`src/rtl/hrm_mem_arbiter_pkg.sv`:
```
// hrm_pkg: shared definitions for the data-RAM arbiter slice.
//   AW_DEF / DW_DEF  default address / data widths of the CPU data RAM
//   STARVE_DEF       default debug wait limit before a forced CPU stall
//   WCNT_W           width of the debug wait counter (limit range 0..255)
//   IDLE / ACK       state encoding of the arbiter FSM, wrapped in state_t
package hrm_pkg;

  localparam int AW_DEF     = 8;
  localparam int DW_DEF     = 8;
  localparam int STARVE_DEF = 15;
  localparam int WCNT_W     = 8;

  localparam logic IDLE = 1'b0;
  localparam logic ACK  = 1'b1;

  typedef enum logic {
    ST_IDLE = IDLE,
    ST_ACK  = ACK
  } state_t;

endpackage

```
`src/rtl/hrm_mem_arbiter_if.sv`:
```
// hrm_mem_arbiter_if: bundle of the three sides of the shared data RAM.
//   cpu_*  CPU datapath request (req/we/addr/wdata in, rdata/stall out)
//   dbg_*  debug/monitor host request (req/we/addr/wdata in, ack/rdata out)
//   mem_*  single-port synchronous RAM (addr/we/wdata out, rdata in)
// Modports:
//   slave  - the arbiter's view (consumes requests, drives the RAM)
//   master - the surrounding system's view (CPU, debug host and RAM)
interface hrm_mem_arbiter_if
  import hrm_pkg::*;
#(
  parameter int AW = AW_DEF,
  parameter int DW = DW_DEF
);

  logic          cpu_req;
  logic          cpu_we;
  logic [AW-1:0] cpu_addr;
  logic [DW-1:0] cpu_wdata;
  logic [DW-1:0] cpu_rdata;
  logic          cpu_stall;

  logic          dbg_req;
  logic          dbg_we;
  logic [AW-1:0] dbg_addr;
  logic [DW-1:0] dbg_wdata;
  logic          dbg_ack;
  logic [DW-1:0] dbg_rdata;

  logic [AW-1:0] mem_addr;
  logic          mem_we;
  logic [DW-1:0] mem_wdata;
  logic [DW-1:0] mem_rdata;

  modport slave (
    input  cpu_req, cpu_we, cpu_addr, cpu_wdata,
    input  dbg_req, dbg_we, dbg_addr, dbg_wdata,
    input  mem_rdata,
    output cpu_rdata, cpu_stall,
    output dbg_ack, dbg_rdata,
    output mem_addr, mem_we, mem_wdata
  );

  modport master (
    output cpu_req, cpu_we, cpu_addr, cpu_wdata,
    output dbg_req, dbg_we, dbg_addr, dbg_wdata,
    output mem_rdata,
    input  cpu_rdata, cpu_stall,
    input  dbg_ack, dbg_rdata,
    input  mem_addr, mem_we, mem_wdata
  );

endinterface

```
`src/rtl/hrm_mem_arbiter.sv`:
```
// hrm_mem_arbiter: shares the CPU's single-port synchronous data RAM with a
// debug/monitor host. The CPU owns the port with no added latency; the
// debugger takes idle cycles, and after STARVE refused cycles it is granted
// anyway, which stalls the CPU for exactly one cycle.
// Ports:
//   clk    clock
//   i_rst  synchronous active-high reset
//   bus    hrm_mem_arbiter_if.slave (cpu_*, dbg_*, mem_* groups)
// Parameters:
//   AW, DW  address / data width
//   STARVE  refused-cycle limit for a pending debug request, 0..255
module hrm_mem_arbiter
  import hrm_pkg::*;
#(
  parameter int AW     = AW_DEF,
  parameter int DW     = DW_DEF,
  parameter int STARVE = STARVE_DEF
) (
  input  logic             clk,
  input  logic             i_rst,
  hrm_mem_arbiter_if.slave bus
);

  localparam logic [WCNT_W-1:0] STARVE_LIM = WCNT_W'(STARVE);
  localparam logic [WCNT_W-1:0] CNT_ONE    = WCNT_W'(1);

  state_t              state_reg;
  logic [WCNT_W-1:0]   wait_cnt_reg;
  logic                dbg_ack_reg;
  logic                dbg_we_reg;
  logic [DW-1:0]       dbg_rdata_reg;
  logic                cpu_rd_d_reg;
  logic [DW-1:0]       cpu_hold_reg;

  logic                starve_hit;
  logic                dbg_grant;
  logic [AW-1:0]       mem_addr_mux;
  logic [DW-1:0]       mem_wdata_mux;
  logic                mem_we_mux;

  assign starve_hit = (wait_cnt_reg == STARVE_LIM);

  // Reset masks the grant so that during reset the RAM port simply follows
  // the CPU and no debug write can slip into the RAM.
  assign dbg_grant = (state_reg == ST_IDLE) & ~i_rst & bus.dbg_req &
                     (~bus.cpu_req | starve_hit);

  always_comb begin
    mem_addr_mux  = bus.cpu_addr;
    mem_wdata_mux = bus.cpu_wdata;
    mem_we_mux    = bus.cpu_req & bus.cpu_we;
    if (dbg_grant) begin
      mem_addr_mux  = bus.dbg_addr;
      mem_wdata_mux = bus.dbg_wdata;
      mem_we_mux    = bus.dbg_we;
    end
  end

  assign bus.mem_addr  = mem_addr_mux;
  assign bus.mem_wdata = mem_wdata_mux;
  assign bus.mem_we    = mem_we_mux;

  // A grant while the CPU is also asking means the CPU's access was not
  // performed; it must hold state and re-present the same request.
  assign bus.cpu_stall = dbg_grant & bus.cpu_req;

  // The RAM output belongs to the CPU only in the cycle after a CPU read;
  // otherwise show the last CPU read result so a stall or a debug read
  // does not disturb what the CPU is consuming.
  assign bus.cpu_rdata = cpu_rd_d_reg ? bus.mem_rdata : cpu_hold_reg;

  assign bus.dbg_ack   = dbg_ack_reg;
  assign bus.dbg_rdata = dbg_rdata_reg;

  always_ff @(posedge clk) begin
    if (i_rst) begin
      state_reg     <= ST_IDLE;
      wait_cnt_reg  <= '0;
      dbg_ack_reg   <= 1'b0;
      dbg_we_reg    <= 1'b0;
      dbg_rdata_reg <= '0;
      cpu_rd_d_reg  <= 1'b0;
      cpu_hold_reg  <= '0;
    end else begin
      cpu_rd_d_reg <= bus.cpu_req & ~bus.cpu_we & ~dbg_grant;
      if (cpu_rd_d_reg) begin
        cpu_hold_reg <= bus.mem_rdata;
      end

      case (state_reg)
        ST_IDLE: begin
          if (dbg_grant) begin
            state_reg    <= ST_ACK;
            dbg_ack_reg  <= 1'b1;
            dbg_we_reg   <= bus.dbg_we;
            wait_cnt_reg <= '0;
          end else if (bus.dbg_req & bus.cpu_req & ~starve_hit) begin
            wait_cnt_reg <= wait_cnt_reg + CNT_ONE;
          end
        end
        ST_ACK: begin
          // RAM output now carries the word addressed in the grant cycle.
          state_reg   <= ST_IDLE;
          dbg_ack_reg <= 1'b0;
          if (!dbg_we_reg) begin
            dbg_rdata_reg <= bus.mem_rdata;
          end
        end
        default: begin
          state_reg   <= ST_IDLE;
          dbg_ack_reg <= 1'b0;
        end
      endcase
    end
  end

endmodule

```
`src/flat_wrapper.sv`:
```
// flat-port wrapper written by rule: the top's interface ports become plain ports
module hrm_mem_arbiter_flat import hrm_pkg::*;
#(
  parameter int AW     = AW_DEF,
  parameter int DW     = DW_DEF,
  parameter int STARVE = STARVE_DEF
)
  (clk, i_rst, bus_cpu_req, bus_cpu_we, bus_cpu_addr, bus_cpu_wdata, bus_dbg_req, bus_dbg_we, bus_dbg_addr, bus_dbg_wdata, bus_mem_rdata, bus_cpu_rdata, bus_cpu_stall, bus_dbg_ack, bus_dbg_rdata, bus_mem_addr, bus_mem_we, bus_mem_wdata);
  hrm_mem_arbiter_if #(.AW(AW), .DW(DW)) bus_i ();
  input  logic clk;
  input  logic i_rst;
  input wire logic [$bits(bus_i.cpu_req)-1:0] bus_cpu_req;
  input wire logic [$bits(bus_i.cpu_we)-1:0] bus_cpu_we;
  input wire logic [$bits(bus_i.cpu_addr)-1:0] bus_cpu_addr;
  input wire logic [$bits(bus_i.cpu_wdata)-1:0] bus_cpu_wdata;
  input wire logic [$bits(bus_i.dbg_req)-1:0] bus_dbg_req;
  input wire logic [$bits(bus_i.dbg_we)-1:0] bus_dbg_we;
  input wire logic [$bits(bus_i.dbg_addr)-1:0] bus_dbg_addr;
  input wire logic [$bits(bus_i.dbg_wdata)-1:0] bus_dbg_wdata;
  input wire logic [$bits(bus_i.mem_rdata)-1:0] bus_mem_rdata;
  output wire logic [$bits(bus_i.cpu_rdata)-1:0] bus_cpu_rdata;
  output wire logic [$bits(bus_i.cpu_stall)-1:0] bus_cpu_stall;
  output wire logic [$bits(bus_i.dbg_ack)-1:0] bus_dbg_ack;
  output wire logic [$bits(bus_i.dbg_rdata)-1:0] bus_dbg_rdata;
  output wire logic [$bits(bus_i.mem_addr)-1:0] bus_mem_addr;
  output wire logic [$bits(bus_i.mem_we)-1:0] bus_mem_we;
  output wire logic [$bits(bus_i.mem_wdata)-1:0] bus_mem_wdata;
  assign bus_i.cpu_req = bus_cpu_req;
  assign bus_i.cpu_we = bus_cpu_we;
  assign bus_i.cpu_addr = bus_cpu_addr;
  assign bus_i.cpu_wdata = bus_cpu_wdata;
  assign bus_i.dbg_req = bus_dbg_req;
  assign bus_i.dbg_we = bus_dbg_we;
  assign bus_i.dbg_addr = bus_dbg_addr;
  assign bus_i.dbg_wdata = bus_dbg_wdata;
  assign bus_i.mem_rdata = bus_mem_rdata;
  assign bus_cpu_rdata = bus_i.cpu_rdata;
  assign bus_cpu_stall = bus_i.cpu_stall;
  assign bus_dbg_ack = bus_i.dbg_ack;
  assign bus_dbg_rdata = bus_i.dbg_rdata;
  assign bus_mem_addr = bus_i.mem_addr;
  assign bus_mem_we = bus_i.mem_we;
  assign bus_mem_wdata = bus_i.mem_wdata;
  hrm_mem_arbiter #(.AW(AW), .DW(DW), .STARVE(STARVE)) u_core (.clk(clk), .i_rst(i_rst), .bus(bus_i));
endmodule
```
`config.mk`:
```
export PLATFORM = asap7
export DESIGN_NAME = hrm_mem_arbiter_flat
export DESIGN_NICKNAME = d
export VERILOG_FILES = /design/src/rtl/hrm_mem_arbiter_pkg.sv /design/src/rtl/hrm_mem_arbiter_if.sv /design/src/rtl/hrm_mem_arbiter.sv /design/src/flat_wrapper.sv
export SDC_FILE = /design/constraint.sdc
export NUM_CORES = 1
export LEC_CHECK = 0
export BUFFER_PORTS_ARGS = -buffer_cell BUFx2_ASAP7_75t_R
export CAP_MARGIN = 30
export CORE_MARGIN = 1.5
export CORE_UTILIZATION = 52
export CORNER = TC
export DETAILED_ROUTE_END_ITERATION = 8
export GPL_TIMING_DRIVEN = 0
export HOLD_SLACK_MARGIN = 10.0
export PLACE_DENSITY_LB_ADDON = 0.2
export RECOVER_POWER = 25
export SLEW_MARGIN = 10
export SYNTH_ARGS = -nofsm -noshare
export SYNTH_HDL_FRONTEND = slang
export SYNTH_SLANG_ARGS = --single-unit
```
`constraint.sdc`:
```
# times in ps, capacitances in fF
create_clock -name clk -period 375 [get_ports clk]
set_input_delay 18.75 -clock clk [delete_from_list [all_inputs] [get_ports clk]]
set_output_delay 18.75 -clock clk [all_outputs]
set_load 5 [all_outputs]
```
==> results.txt, run 1 <==
----------------------------------------------------
[Global route]
  Congestion Overflow GR ... 0
  Global-route usage over all layers ... 0.0752
  Pin count of the biggest net entering global routing ... 16
  First-pass GRT wire length ... 888 um
  Via count of the first global-routing pass ... 2,001

[Worst setup path]
  Cell repeated most along the worst path ... AND2x4_ASAP7_75t_R
  Terminus of the critical flop-to-flop path ... u_core.cpu_rd_d_reg
  Critical path data arrival time ... 306 ps
  Worst reg2reg startpoint ... u_core.state_reg
  Max stage delay on crit path ... 84 ps
  Setup crit end kind ... output port
  Worst reg2reg path depth ... 7
  CP max stage cell ... DFFHQNx1_ASAP7_75t_R
  Type of the setup path with the least slack ... reg2out
  Required time of the critical path ... 356 ps
  Crit path max-delay family ... flip-flops
  Critical path cell sequence ... AND2x4, AND2x4, BUFx12f, NAND2x2, BUFx3, AO21x2, BUFx2
  Worst reg-to-reg setup slack ... 117 ps
  Buffers and inverters on the worst path ... 3
  Setup crit start kind ... register
  CP max FO ... 10

[Clock tree]
  Clock tree root driver cell ... BUFx2_ASAP7_75t_R
  Number of clock sinks ... 28
  CTS Buf Count ... 3
  Clock tree buffer depth ... 2
  Clock tree from TritonCTS ... built
  Clock insertion delay at the later pin of the skew report ... 53 ps
  Clock transition time at the flip-flop clock pins of the worst setup and hold paths ... 47 ps
  H-tree level count ... 1

[Route]
  Wire length on M2 ... 191 um
  DR WL M4 ... 63 um
  Antenna viol nets, final ... 0
  WL final ... 556 um
  First-iteration detailed-routing DRC count ... 38
  Post-detailed-route DRC marker count ... 0
  Vias per cell ... 6.17
  WL per Instance ... 1.64 um
  Via count ... 2,099
  M3 wirelength from detailed routing ... 257 um
  Detailed-routing iteration count for the pre-antenna-repair pass ... 2

[Min path]
  Hold Path End ... u_core.dbg_we_reg
  Worst hold path startpoint ... bus_dbg_we
  Class of the tightest hold or removal check ... in2reg
  Min-Delay Path Depth ... 4

[Synthesis]
  Main flop type after synthesis ... DFFHQNx1_ASAP7_75t_R
  Post-Synthesis Net Count ... 229
  Netlist cell types ... 28
  Yosys synthesis warning count ... 1
  Post-Syn Area per Cell ... 0.124 um2
  Combined area of all synthesized cells ... 22.7 um2
  Register bit count reported by yosys ... 28
  Proportion of synthesized chip area in sequential cells ... 0.359
  Leading post-synthesis cells by cell area ... DFFHQNx1_ASAP7_75t_R, AO21x1_ASAP7_75t_R, AND3x1_ASAP7_75t_R, AO21x2_ASAP7_75t_R, OA211x2_ASAP7_75t_R
  Share of async-settable or async-resettable flops after synthesis ... 0
  Most area-hungry cell type in the Yosys netlist ... DFFHQNx1_ASAP7_75t_R
  Most used standard cells in the synthesized netlist ... DFFHQNx1_ASAP7_75t_R, AO21x1_ASAP7_75t_R, INVx1_ASAP7_75t_R, AND3x1_ASAP7_75t_R, AO21x2_ASAP7_75t_R
  Number of standard cells after synthesis ... 183
  Most frequently used cell type in the post-synthesis netlist ... DFFHQNx1_ASAP7_75t_R
  Synth top area share ... 0.359

[STA]
  Setup repair after global routing missed its margin ... false
  Worst clock skew on the final layout ... 5.76 ps
  Fmax ... 3.08 GHz
  Slew margin rel. ... 0.784
  Transition time at the pin with the least slew margin ... 69.2 ps
  Final setup margin ... 50.6 ps
  Final critical-path share of the clock period ... 0.865
  Final Hold Fails ... 0
  Fin crit period ... 324 ps
  Worst hold margin ... 13.6 ps
  TNS Setup ... 0 ps
  Final setup fails ... 0
  Max Slew Vio Count ... 0

[Finish]
  Diode insertion count for antenna repair ... 0
  Share of cells above drive strength 1 ... 0.575
  Layout overhead on the synthesized area ... 41.3%
  Core Util, Final ... 0.752
  Layout Nets ... 339

[Run]
  Max-cap check violation count ... 0

[Pwr]
  Int Power ... 0.137 mW
  Switching share of total power ... 0.310
  Clk pwr share ... 0.198
  Net switching power ... 0.0615 mW
  Relative contribution of sequential cells to total power ... 0.473
  Maximum resistive drop on vdd ... 1730 uV
  Reported leakage power ... 29.6 nW
  PwrDens ... 6180 nW/um2
  Comb power frac ... 0.329
  Final Total Pwr ... 0.198 mW

[Place]
  GP Congestion ... 0.503
  Pre-CTS setup slack ... 116 ps
  Half-perimeter wire length after placement ... 441 um
  IO buf count ... 79

[Die]
  Starting Density ... 0.532
  Placement row count ... 24
  Die Wd ... 9.61 um
  Die ar. ... 92.3 um2
  Number of top-level design ports ... 81
  Die Height ... 9.61 um
  Floorplan Core Area ... 42.7 um2

[Run status]
  Result of the run ... completed

----------------------------------------------------
[stage by stage]
step                cells  instance area, um2
detailed placement    310                29.9
global route          340                32.1
global placement      310                29.9
finish                340                32.1
floorplan             183                22.7
CTS                   337                31.9
[cell families (layout without fill, tap and decap cells)]
logic type	count (synthesis)	count (layout)	synth area share
flops	28	28	0.359
simple gates	58	58	0.241
buf+inv	33	142	0.102
compound gates	64	64	0.297
[layout make-up]
cell class	instances	area, um2
multi-input combinational	122	12.2
fill	233	10.6
sequential	28	8.16
timing repair buffer	105	7.65
tap	48	1.40
buffer	12	1.39
inverter	21	0.933
clock buffer	4	0.335
[layer usage]
metal | track usage | share of wire
M2 | 0.147 | 0.34
M3 | 0.148 | 0.46
M4 | 0.0367 | 0.11
M5 | 0.0367 | 0.076
M6 | 0 | 0
M7 | 0 | 0
[layout by cell type, fill, tap and decap left out]
cell type | Yosys | routed
BUFx2_ASAP7_75t_R | 5 | 113
DFFHQNx1_ASAP7_75t_R | 28 | 28
AO21x1_ASAP7_75t_R | 21 | 21
INVx1_ASAP7_75t_R | 20 | 20
AND3x1_ASAP7_75t_R | 18 | 18
AO21x2_ASAP7_75t_R | 14 | 14
NAND2x1_ASAP7_75t_R | 10 | 10
AND2x2_ASAP7_75t_R | 10 | 10
OA21x2_ASAP7_75t_R | 9 | 9
OA211x2_ASAP7_75t_R | 8 | 8
OR4x1_ASAP7_75t_R | 5 | 5
BUFx6f_ASAP7_75t_R | 4 | 4
OAI21x1_ASAP7_75t_R | 4 | 4
OR3x1_ASAP7_75t_R | 4 | 4
AOI21x1_ASAP7_75t_R | 4 | 4
NOR2x1_ASAP7_75t_R | 3 | 3
AND4x1_ASAP7_75t_R | 2 | 2
AND2x4_ASAP7_75t_R | 2 | 2
BUFx3_ASAP7_75t_R | 2 | 2
AOI211x1_ASAP7_75t_R | 2 | 2
NOR3x1_ASAP7_75t_R | 1 | 1
AO31x2_ASAP7_75t_R | 1 | 1
INVx2_ASAP7_75t_R | 1 | 1
BUFx12f_ASAP7_75t_R | 1 | 1
NAND2x2_ASAP7_75t_R | 1 | 1
OR5x1_ASAP7_75t_R | 1 | 1
AO32x1_ASAP7_75t_R | 1 | 1
AND4x2_ASAP7_75t_R | 1 | 1
BUFx4f_ASAP7_75t_R | 0 | 1
[worst max-delay path by stage]
stage                     startpoint          endpoint  slack [ps]  cells past startpoint
finish              u_core.state_reg  bus_mem_wdata[4]          51                      7
global route        u_core.state_reg  bus_mem_wdata[4]          37                      7
CTS                 u_core.state_reg  bus_mem_wdata[6]          49                      7
detailed placement  u_core.state_reg  bus_mem_wdata[5]         116                      7
global placement    u_core.state_reg  bus_mem_wdata[6]         117                      7
floorplan           u_core.state_reg        bus_mem_we         143                      6
[tightest hold or removal path: stages]
cell,delay (ps)
BUFx2_ASAP7_75t_R,15
BUFx2_ASAP7_75t_R,17
AND3x1_ASAP7_75t_R,16
AO21x1_ASAP7_75t_R,19
[timing repair]
action | in CTS | in global routing
hold endpoints to repair | 25 | 3
hold buffers | 23 | 3
setup buffers | 0 | 0
resized for setup | 0 | 0
[power by group through the flow]
stage	Combinational (mW)	Sequential (mW)	Clock, mW
5_1_grt	0.0677	0.0941	0.0420
3_3_place_gp	0.0605	0.0980	0
6_report	0.0652	0.0939	0.0393
3_5_place_dp	0.0608	0.0981	0
2_1_floorplan	0.0410	0.0978	0
4_1_cts	0.0649	0.0940	0.0399
Power figures use the tool's default switching activity.
==> run 2, diff against run 1 <==
--- a/config.mk
+++ b/config.mk
@@ -5,11 +5,13 @@
 export SDC_FILE = /design/constraint.sdc
 export NUM_CORES = 1
 export LEC_CHECK = 0
+export ABC_AREA = 1
 export BUFFER_PORTS_ARGS = -buffer_cell BUFx2_ASAP7_75t_R
 export CAP_MARGIN = 30
 export CORE_MARGIN = 1.5
-export CORE_UTILIZATION = 52
+export CORE_UTILIZATION = 53
 export CORNER = TC
+export CTS_CLUSTER_SIZE = 12
 export DETAILED_ROUTE_END_ITERATION = 8
 export GPL_TIMING_DRIVEN = 0
 export HOLD_SLACK_MARGIN = 10.0
==> results.txt, run 2 <==
----------------------------------------------------
[Run status]
  Result of the run ... completed

[Worst setup path]
  Critical path data arrival time ... 322 ps
  Type of the setup path with the least slack ... reg2out
  Setup crit start kind ... register
  CP max FO ... 10
  Setup crit end kind ... output port
  Required time of the critical path ... 356 ps

[Synthesis]
  Post-Syn Area per Cell ... 0.122 um2
  Most frequently used cell type in the post-synthesis netlist ... NAND2x1_ASAP7_75t_R
  Synth top area share ... 0.346
  Main flop type after synthesis ... DFFHQNx1_ASAP7_75t_R
  Post-Synthesis Net Count ... 240
  Leading post-synthesis cells by cell area ... DFFHQNx1_ASAP7_75t_R, OA21x2_ASAP7_75t_R, NAND2x1_ASAP7_75t_R, AO21x1_ASAP7_75t_R, AOI21x1_ASAP7_75t_R
  Most used standard cells in the synthesized netlist ... NAND2x1_ASAP7_75t_R, DFFHQNx1_ASAP7_75t_R, OA21x2_ASAP7_75t_R, INVx1_ASAP7_75t_R, AO21x1_ASAP7_75t_R
  Combined area of all synthesized cells ... 23.6 um2
  Yosys synthesis warning count ... 1
  Share of async-settable or async-resettable flops after synthesis ... 0
  Most area-hungry cell type in the Yosys netlist ... DFFHQNx1_ASAP7_75t_R
  Register bit count reported by yosys ... 28
  Number of standard cells after synthesis ... 194
  Netlist cell types ... 21
  Proportion of synthesized chip area in sequential cells ... 0.346

[Clock tree]
  Clock tree buffer depth ... 2
  Clock transition time at the flip-flop clock pins of the worst setup and hold paths ... 47 ps
  Number of clock sinks ... 28
  Count of cells resized by post-cts repair ... 0
  Clock tree root driver cell ... BUFx2_ASAP7_75t_R
  Clock insertion delay at the later pin of the skew report ... 53 ps
  Clock tree from TritonCTS ... built
  CTS Buf Count ... 3
  H-tree level count ... 1

[Pwr]
  Net switching power ... 0.0662 mW
  Int Power ... 0.135 mW
  Relative contribution of sequential cells to total power ... 0.471
  Comb power frac ... 0.346
  Clk pwr share ... 0.183
  Reported leakage power ... 29.5 nW
  Maximum resistive drop on vdd ... 1680 uV
  Switching share of total power ... 0.329
  PwrDens ... 6090 nW/um2

[Route]
  Post-detailed-route DRC marker count ... 0
  Detailed-routing iteration count for the pre-antenna-repair pass ... 2
  Vias per cell ... 5.99
  Antenna viol nets, final ... 0
  WL final ... 566 um
  Via count ... 2,109
  WL per Instance ... 1.61 um
  First-iteration detailed-routing DRC count ... 20

[STA]
  Final setup margin ... 34.4 ps
  Slew margin rel. ... 0.746
  Setup repair after global routing missed its margin ... false
  Final Hold Fails ... 0
  Fmax ... 2.94 GHz
  TNS Setup ... 0 ps
  Final critical-path share of the clock period ... 0.908
  Worst clock skew on the final layout ... 6.36 ps
  Transition time at the pin with the least slew margin ... 81.2 ps
  Max Slew Vio Count ... 0
  Fin crit period ... 341 ps
  Final setup fails ... 0

[Finish]
  Diode insertion count for antenna repair ... 0
  Layout overhead on the synthesized area ... 40.1%
  Share of cells above drive strength 1 ... 0.572
  Most frequent cells in the layout ... BUFx2_ASAP7_75t_R, NAND2x1_ASAP7_75t_R, DFFHQNx1_ASAP7_75t_R
  Commonest non-fill, non-tap cell in the layout ... BUFx2_ASAP7_75t_R
  Fill count ... 242
  Layout Nets ... 351

[Global route]
  Via count of the first global-routing pass ... 1,990
  First-pass GRT wire length ... 878 um
  Global-route usage over all layers ... 0.0729
  Pin count of the biggest net entering global routing ... 17
  Congestion Overflow GR ... 0

[Die]
  Floorplan Core Area ... 43.0 um2
  Starting Density ... 0.548
  Number of top-level design ports ... 81
  Die Height ... 9.67 um
  Placement row count ... 24
  Die Wd ... 9.67 um
  Die ar. ... 93.5 um2

[Place]
  GP Congestion ... 0.529
  IO buf count ... 80
  Half-perimeter wire length after placement ... 452 um
  Pre-CTS setup slack ... 75.8 ps

[Run]
  Max-cap check violation count ... 0

[Min path]
  Class of the tightest hold or removal check ... in2reg

----------------------------------------------------
## run 2: changes by cell type after synthesis, moves of 5 or more
cell / delta
OR4x1_ASAP7_75t_R: -5
AOI21x1_ASAP7_75t_R: +9
NAND2x1_ASAP7_75t_R: +20
AO21x2_ASAP7_75t_R: -14
OA21x2_ASAP7_75t_R: +18
AND3x1_ASAP7_75t_R: -15
## run 2: cell type report
class                           count  area, um2  area share
Sequential cell                    28       8.16       0.247
Clock inverter                      1     0.0729     0.00221
Clock buffer                        3      0.219     0.00662
Inverter                           21      0.991      0.0300
Timing Repair Buffer              106       7.76       0.235
Buffer                             11       1.06      0.0322
Tap cell                           48       1.40      0.0424
Multi-Input combinational cell    134       13.4       0.404
## run 2: path summary, 6_finish.rpt
check / start / to / slack (ps) / depth (start not counted)
worst max-delay path: u_core.wait_cnt_reg[0] / bus_mem_wdata[4] / 34 / 8
worst min-delay path: bus_cpu_req / u_core.state_reg / 12 / 3
worst max register to register: u_core.wait_cnt_reg[0] / u_core.wait_cnt_reg[7] / 105 / 7
worst min register to register: u_core.wait_cnt_reg[1] / u_core.wait_cnt_reg[1] / 57 / 1
## run 2: per-layer routing
| layer | wire length, um | GRT usage | vias to the layer above |
|---|---|---|---|
| M1 | - | - | 858 |
| M2 | 213 | 0.157 | 1064 |
| M3 | 252 | 0.144 | 129 |
| M4 | 47 | 0.0203 | 58 |
| M5 | 52 | 0.0323 | 0 |
| M6 | 0 | 0 | 0 |
| M7 | 0 | 0 | - |
## run 2: what timing repair did
action	in CTS	in global routing
setup buffers	0	2
setup endpoints to repair	0	10
endpoints found under the hold margin	20	0
hold buffers	24	0
## run 2: cell families after synthesis
logic type | after synthesis | synth area share
AOI/OAI and AO/OA | 73 | 0.321
buffers and inverters | 32 | 0.0872
DFF | 28 | 0.346
and+or+nand+nor | 61 | 0.246
## run 2: power by group through the flow
stage	sequential, mW	clock, mW	combinational (mW)
after floorplan	0.0986	0	0.0447
after global placement	0.0987	0	0.0649
after detailed placement	0.0988	0	0.0652
after CTS	0.0947	0.0373	0.0695
after global routing	0.0949	0.0399	0.0726
final	0.0947	0.0368	0.0697
## run 2: worst max-delay path, stage by stage, from the launching register on
cell                  delay [ps]
DFFHQNx1_ASAP7_75t_R          76
NOR2x2_ASAP7_75t_R            29
NAND2x2_ASAP7_75t_R           26
OAI21x1_ASAP7_75t_R           24
AND2x4_ASAP7_75t_R            33
INVx6_ASAP7_75t_R             13
BUFx12f_ASAP7_75t_R           19
OA21x2_ASAP7_75t_R            20
BUFx2_ASAP7_75t_R             27
## run 2: per-stage QoR
step | util | power [mW] | hold slack (ps) | instance area [um2] | cells
after floorplan | - | 0.143 | 13.5 | 23.6 | 194
after global placement | 0.716 | 0.164 | 39.7 | 30.8 | 322
after detailed placement | 0.716 | 0.164 | 39.4 | 30.8 | 322
after CTS | 0.763 | 0.201 | 13.6 | 32.8 | 350
after global routing | 0.767 | 0.207 | 10.9 | 33.0 | 352
final | 0.767 | 0.201 | 11.9 | 33.0 | 352
==> run 3, diff against run 2 <==
--- a/config.mk
+++ b/config.mk
@@ -8,8 +8,10 @@
 export ABC_AREA = 1
 export BUFFER_PORTS_ARGS = -buffer_cell BUFx2_ASAP7_75t_R
 export CAP_MARGIN = 30
+export CELL_PAD_IN_SITES_DETAIL_PLACEMENT = 1
+export CELL_PAD_IN_SITES_GLOBAL_PLACEMENT = 2
 export CORE_MARGIN = 1.5
-export CORE_UTILIZATION = 53
+export CORE_UTILIZATION = 31
 export CORNER = TC
 export CTS_CLUSTER_SIZE = 12
 export DETAILED_ROUTE_END_ITERATION = 8
==> results.txt, run 3 (synthesized netlist as in run 2, its figures left out) <==
----------------------------------------------------
[Worst setup path]
  Setup crit start kind ... register
  CP max FO ... 10
  Required time of the critical path ... 356 ps
  Worst reg-to-reg setup slack ... 102 ps
  Setup crit end kind ... output port
  Buffers and inverters on the worst path ... 3
  CP Depth ... 8
  Worst reg2reg path depth ... 7
  Crit path max-delay family ... simple AND/OR/NAND/NOR gates
  CP Launch Point ... u_core.wait_cnt_reg[0]
  Critical path data arrival time ... 328 ps
  Critical path cell sequence ... NOR2x2, NAND2x2, OAI21x1, AND2x4, INVx6, BUFx12f, OA21x2, BUFx2
  Terminus of the critical flop-to-flop path ... u_core.wait_cnt_reg[3]
  Max stage delay on crit path ... 78 ps
  Type of the setup path with the least slack ... reg2out
  Worst reg2reg startpoint ... u_core.wait_cnt_reg[0]
  CP max stage cell ... DFFHQNx1_ASAP7_75t_R

[Die]
  Die ar. ... 137 um2
  Die Wd ... 11.7 um
  Floorplan Core Area ... 72.8 um2
  Starting Density ... 0.324
  Number of top-level design ports ... 81
  Placement row count ... 31
  Die Height ... 11.7 um

[Min path]
  Min-Delay Path Depth ... 4
  Class of the tightest hold or removal check ... in2reg
  Hold Path End ... u_core.cpu_hold_reg[1]
  Worst hold path startpoint ... bus_mem_rdata[1]

[Route]
  Post-detailed-route DRC marker count ... 0
  DR WL M4 ... 43 um
  First-iteration detailed-routing DRC count ... 44
  Wire length on M2 ... 271 um
  WL per Instance ... 1.74 um
  M3 wirelength from detailed routing ... 269 um
  Vias per cell ... 5.59
  WL final ... 638 um
  Antenna viol nets, final ... 0
  Detailed-routing iteration count for the pre-antenna-repair pass ... 2
  Via count ... 2,051

[Clock tree]
  CTS Buf Count ... 3
  Clock tree buffer depth ... 2
  Count of cells resized by post-cts repair ... 0
  H-tree level count ... 1
  Clock tree from TritonCTS ... built
  Clock transition time at the flip-flop clock pins of the worst setup and hold paths ... 52 ps
  Number of clock sinks ... 28
  Clock insertion delay at the later pin of the skew report ... 54 ps
  Clock tree root driver cell ... BUFx2_ASAP7_75t_R

[Finish]
  Layout Nets ... 352
  Fill count ... 567
  Commonest non-fill, non-tap cell in the layout ... BUFx2_ASAP7_75t_R
  Share of cells above drive strength 1 ... 0.574
  Most frequent cells in the layout ... BUFx2_ASAP7_75t_R, NAND2x1_ASAP7_75t_R, DFFHQNx1_ASAP7_75t_R
  Diode insertion count for antenna repair ... 0
  Layout overhead on the synthesized area ... 42.1%

[Run status]
  Result of the run ... completed

[Pwr]
  Maximum resistive drop on vdd ... 1770 uV
  Clk pwr share ... 0.190
  Reported leakage power ... 29.5 nW
  Int Power ... 0.135 mW
  Net switching power ... 0.0680 mW
  Final Total Pwr ... 0.203 mW
  Relative contribution of sequential cells to total power ... 0.466
  PwrDens ... 6060 nW/um2
  Switching share of total power ... 0.335
  Comb power frac ... 0.344

[Global route]
  Via count of the first global-routing pass ... 2,109
  Congestion Overflow GR ... 0
  Pin count of the biggest net entering global routing ... 17
  Global-route usage over all layers ... 0.0571
  First-pass GRT wire length ... 1030 um

[STA]
  Slew margin rel. ... 0.745
  Fin crit period ... 346 ps
  TNS Setup ... 0 ps
  Fmax ... 2.89 GHz
  Final setup fails ... 0
  Final critical-path share of the clock period ... 0.924
  Setup repair after global routing missed its margin ... false
  Worst hold margin ... 14.5 ps
  Worst clock skew on the final layout ... 5.21 ps
  Max Slew Vio Count ... 0
  Final Hold Fails ... 0
  Transition time at the pin with the least slew margin ... 81.6 ps

[Place]
  GP Congestion ... 0.491
  IO buf count ... 80
  Half-perimeter wire length after placement ... 512 um

[Run]
  Max-cap check violation count ... 0

----------------------------------------------------
-- run 3: cell count changes in the layout (fill, tap and decap cells not counted) --
cell               change
BUFx2_ASAP7_75t_R      +1
-- run 3: how the worst max path moves through the flow --
stage                            end  slack, ps
finish              bus_mem_wdata[6]         29
global route         bus_mem_addr[4]         12
CTS                 bus_mem_wdata[6]        0.2
detailed placement  bus_mem_wdata[6]         71
global placement    bus_mem_wdata[6]         71
floorplan            bus_mem_addr[4]        111
-- run 3: what timing repair did --
action,in CTS,in global routing
endpoints found under the hold margin,20,1
hold buffers,24,1
endpoints found under the setup margin,0,16
setup buffers,0,2
-- run 3: metal layers --
metal / vias to the layer above / share of wire / track usage
M5: 0 / 0.085 / 0.0241
M2: 1039 / 0.42 / 0.130
M1: 860 / - / -
M4: 53 / 0.067 / 0.0172
M6: 0 / 0 / 0
M7: - / 0 / 0
M3: 99 / 0.42 / 0.107
-- run 3: power by group through the flow --
| stage | clock network (mW) | logic [mW] | registers, mW |
|---|---|---|---|
| 3_3_place_gp | 0 | 0.0657 | 0.0987 |
| 4_1_cts | 0.0399 | 0.0701 | 0.0948 |
| 5_1_grt | 0.0421 | 0.0736 | 0.0950 |
| 3_5_place_dp | 0 | 0.0659 | 0.0988 |
| 6_report | 0.0385 | 0.0699 | 0.0947 |
| 2_1_floorplan | 0 | 0.0447 | 0.0986 |
-- run 3: tightest hold or removal path, stage by stage --
cell	delay (ps)
BUFx2_ASAP7_75t_R	15
BUFx2_ASAP7_75t_R	18
OA21x2_ASAP7_75t_R	23
AND2x2_ASAP7_75t_R	18
-- run 3: cell type report --
type,count,area [um2],area share
Tap cell,62,1.81,0.0540
Sequential cell,28,8.16,0.244
Buffer,11,1.06,0.0318
Multi-Input combinational cell,134,13.4,0.399
Timing Repair Buffer,107,7.83,0.234
Inverter,21,0.991,0.0296
Clock inverter,1,0.0729,0.00218
Clock buffer,3,0.219,0.00653
-- run 3: stage by stage --
step,utilization,cell area (um2),instances,setup slack (ps)
after floorplan,-,23.6,194,111
after global placement,0.429,31.2,336,71.4
after detailed placement,0.429,31.2,336,70.7
after CTS,0.457,33.3,364,0.219
after global routing,0.460,33.5,367,11.8
final,0.460,33.5,367,28.6
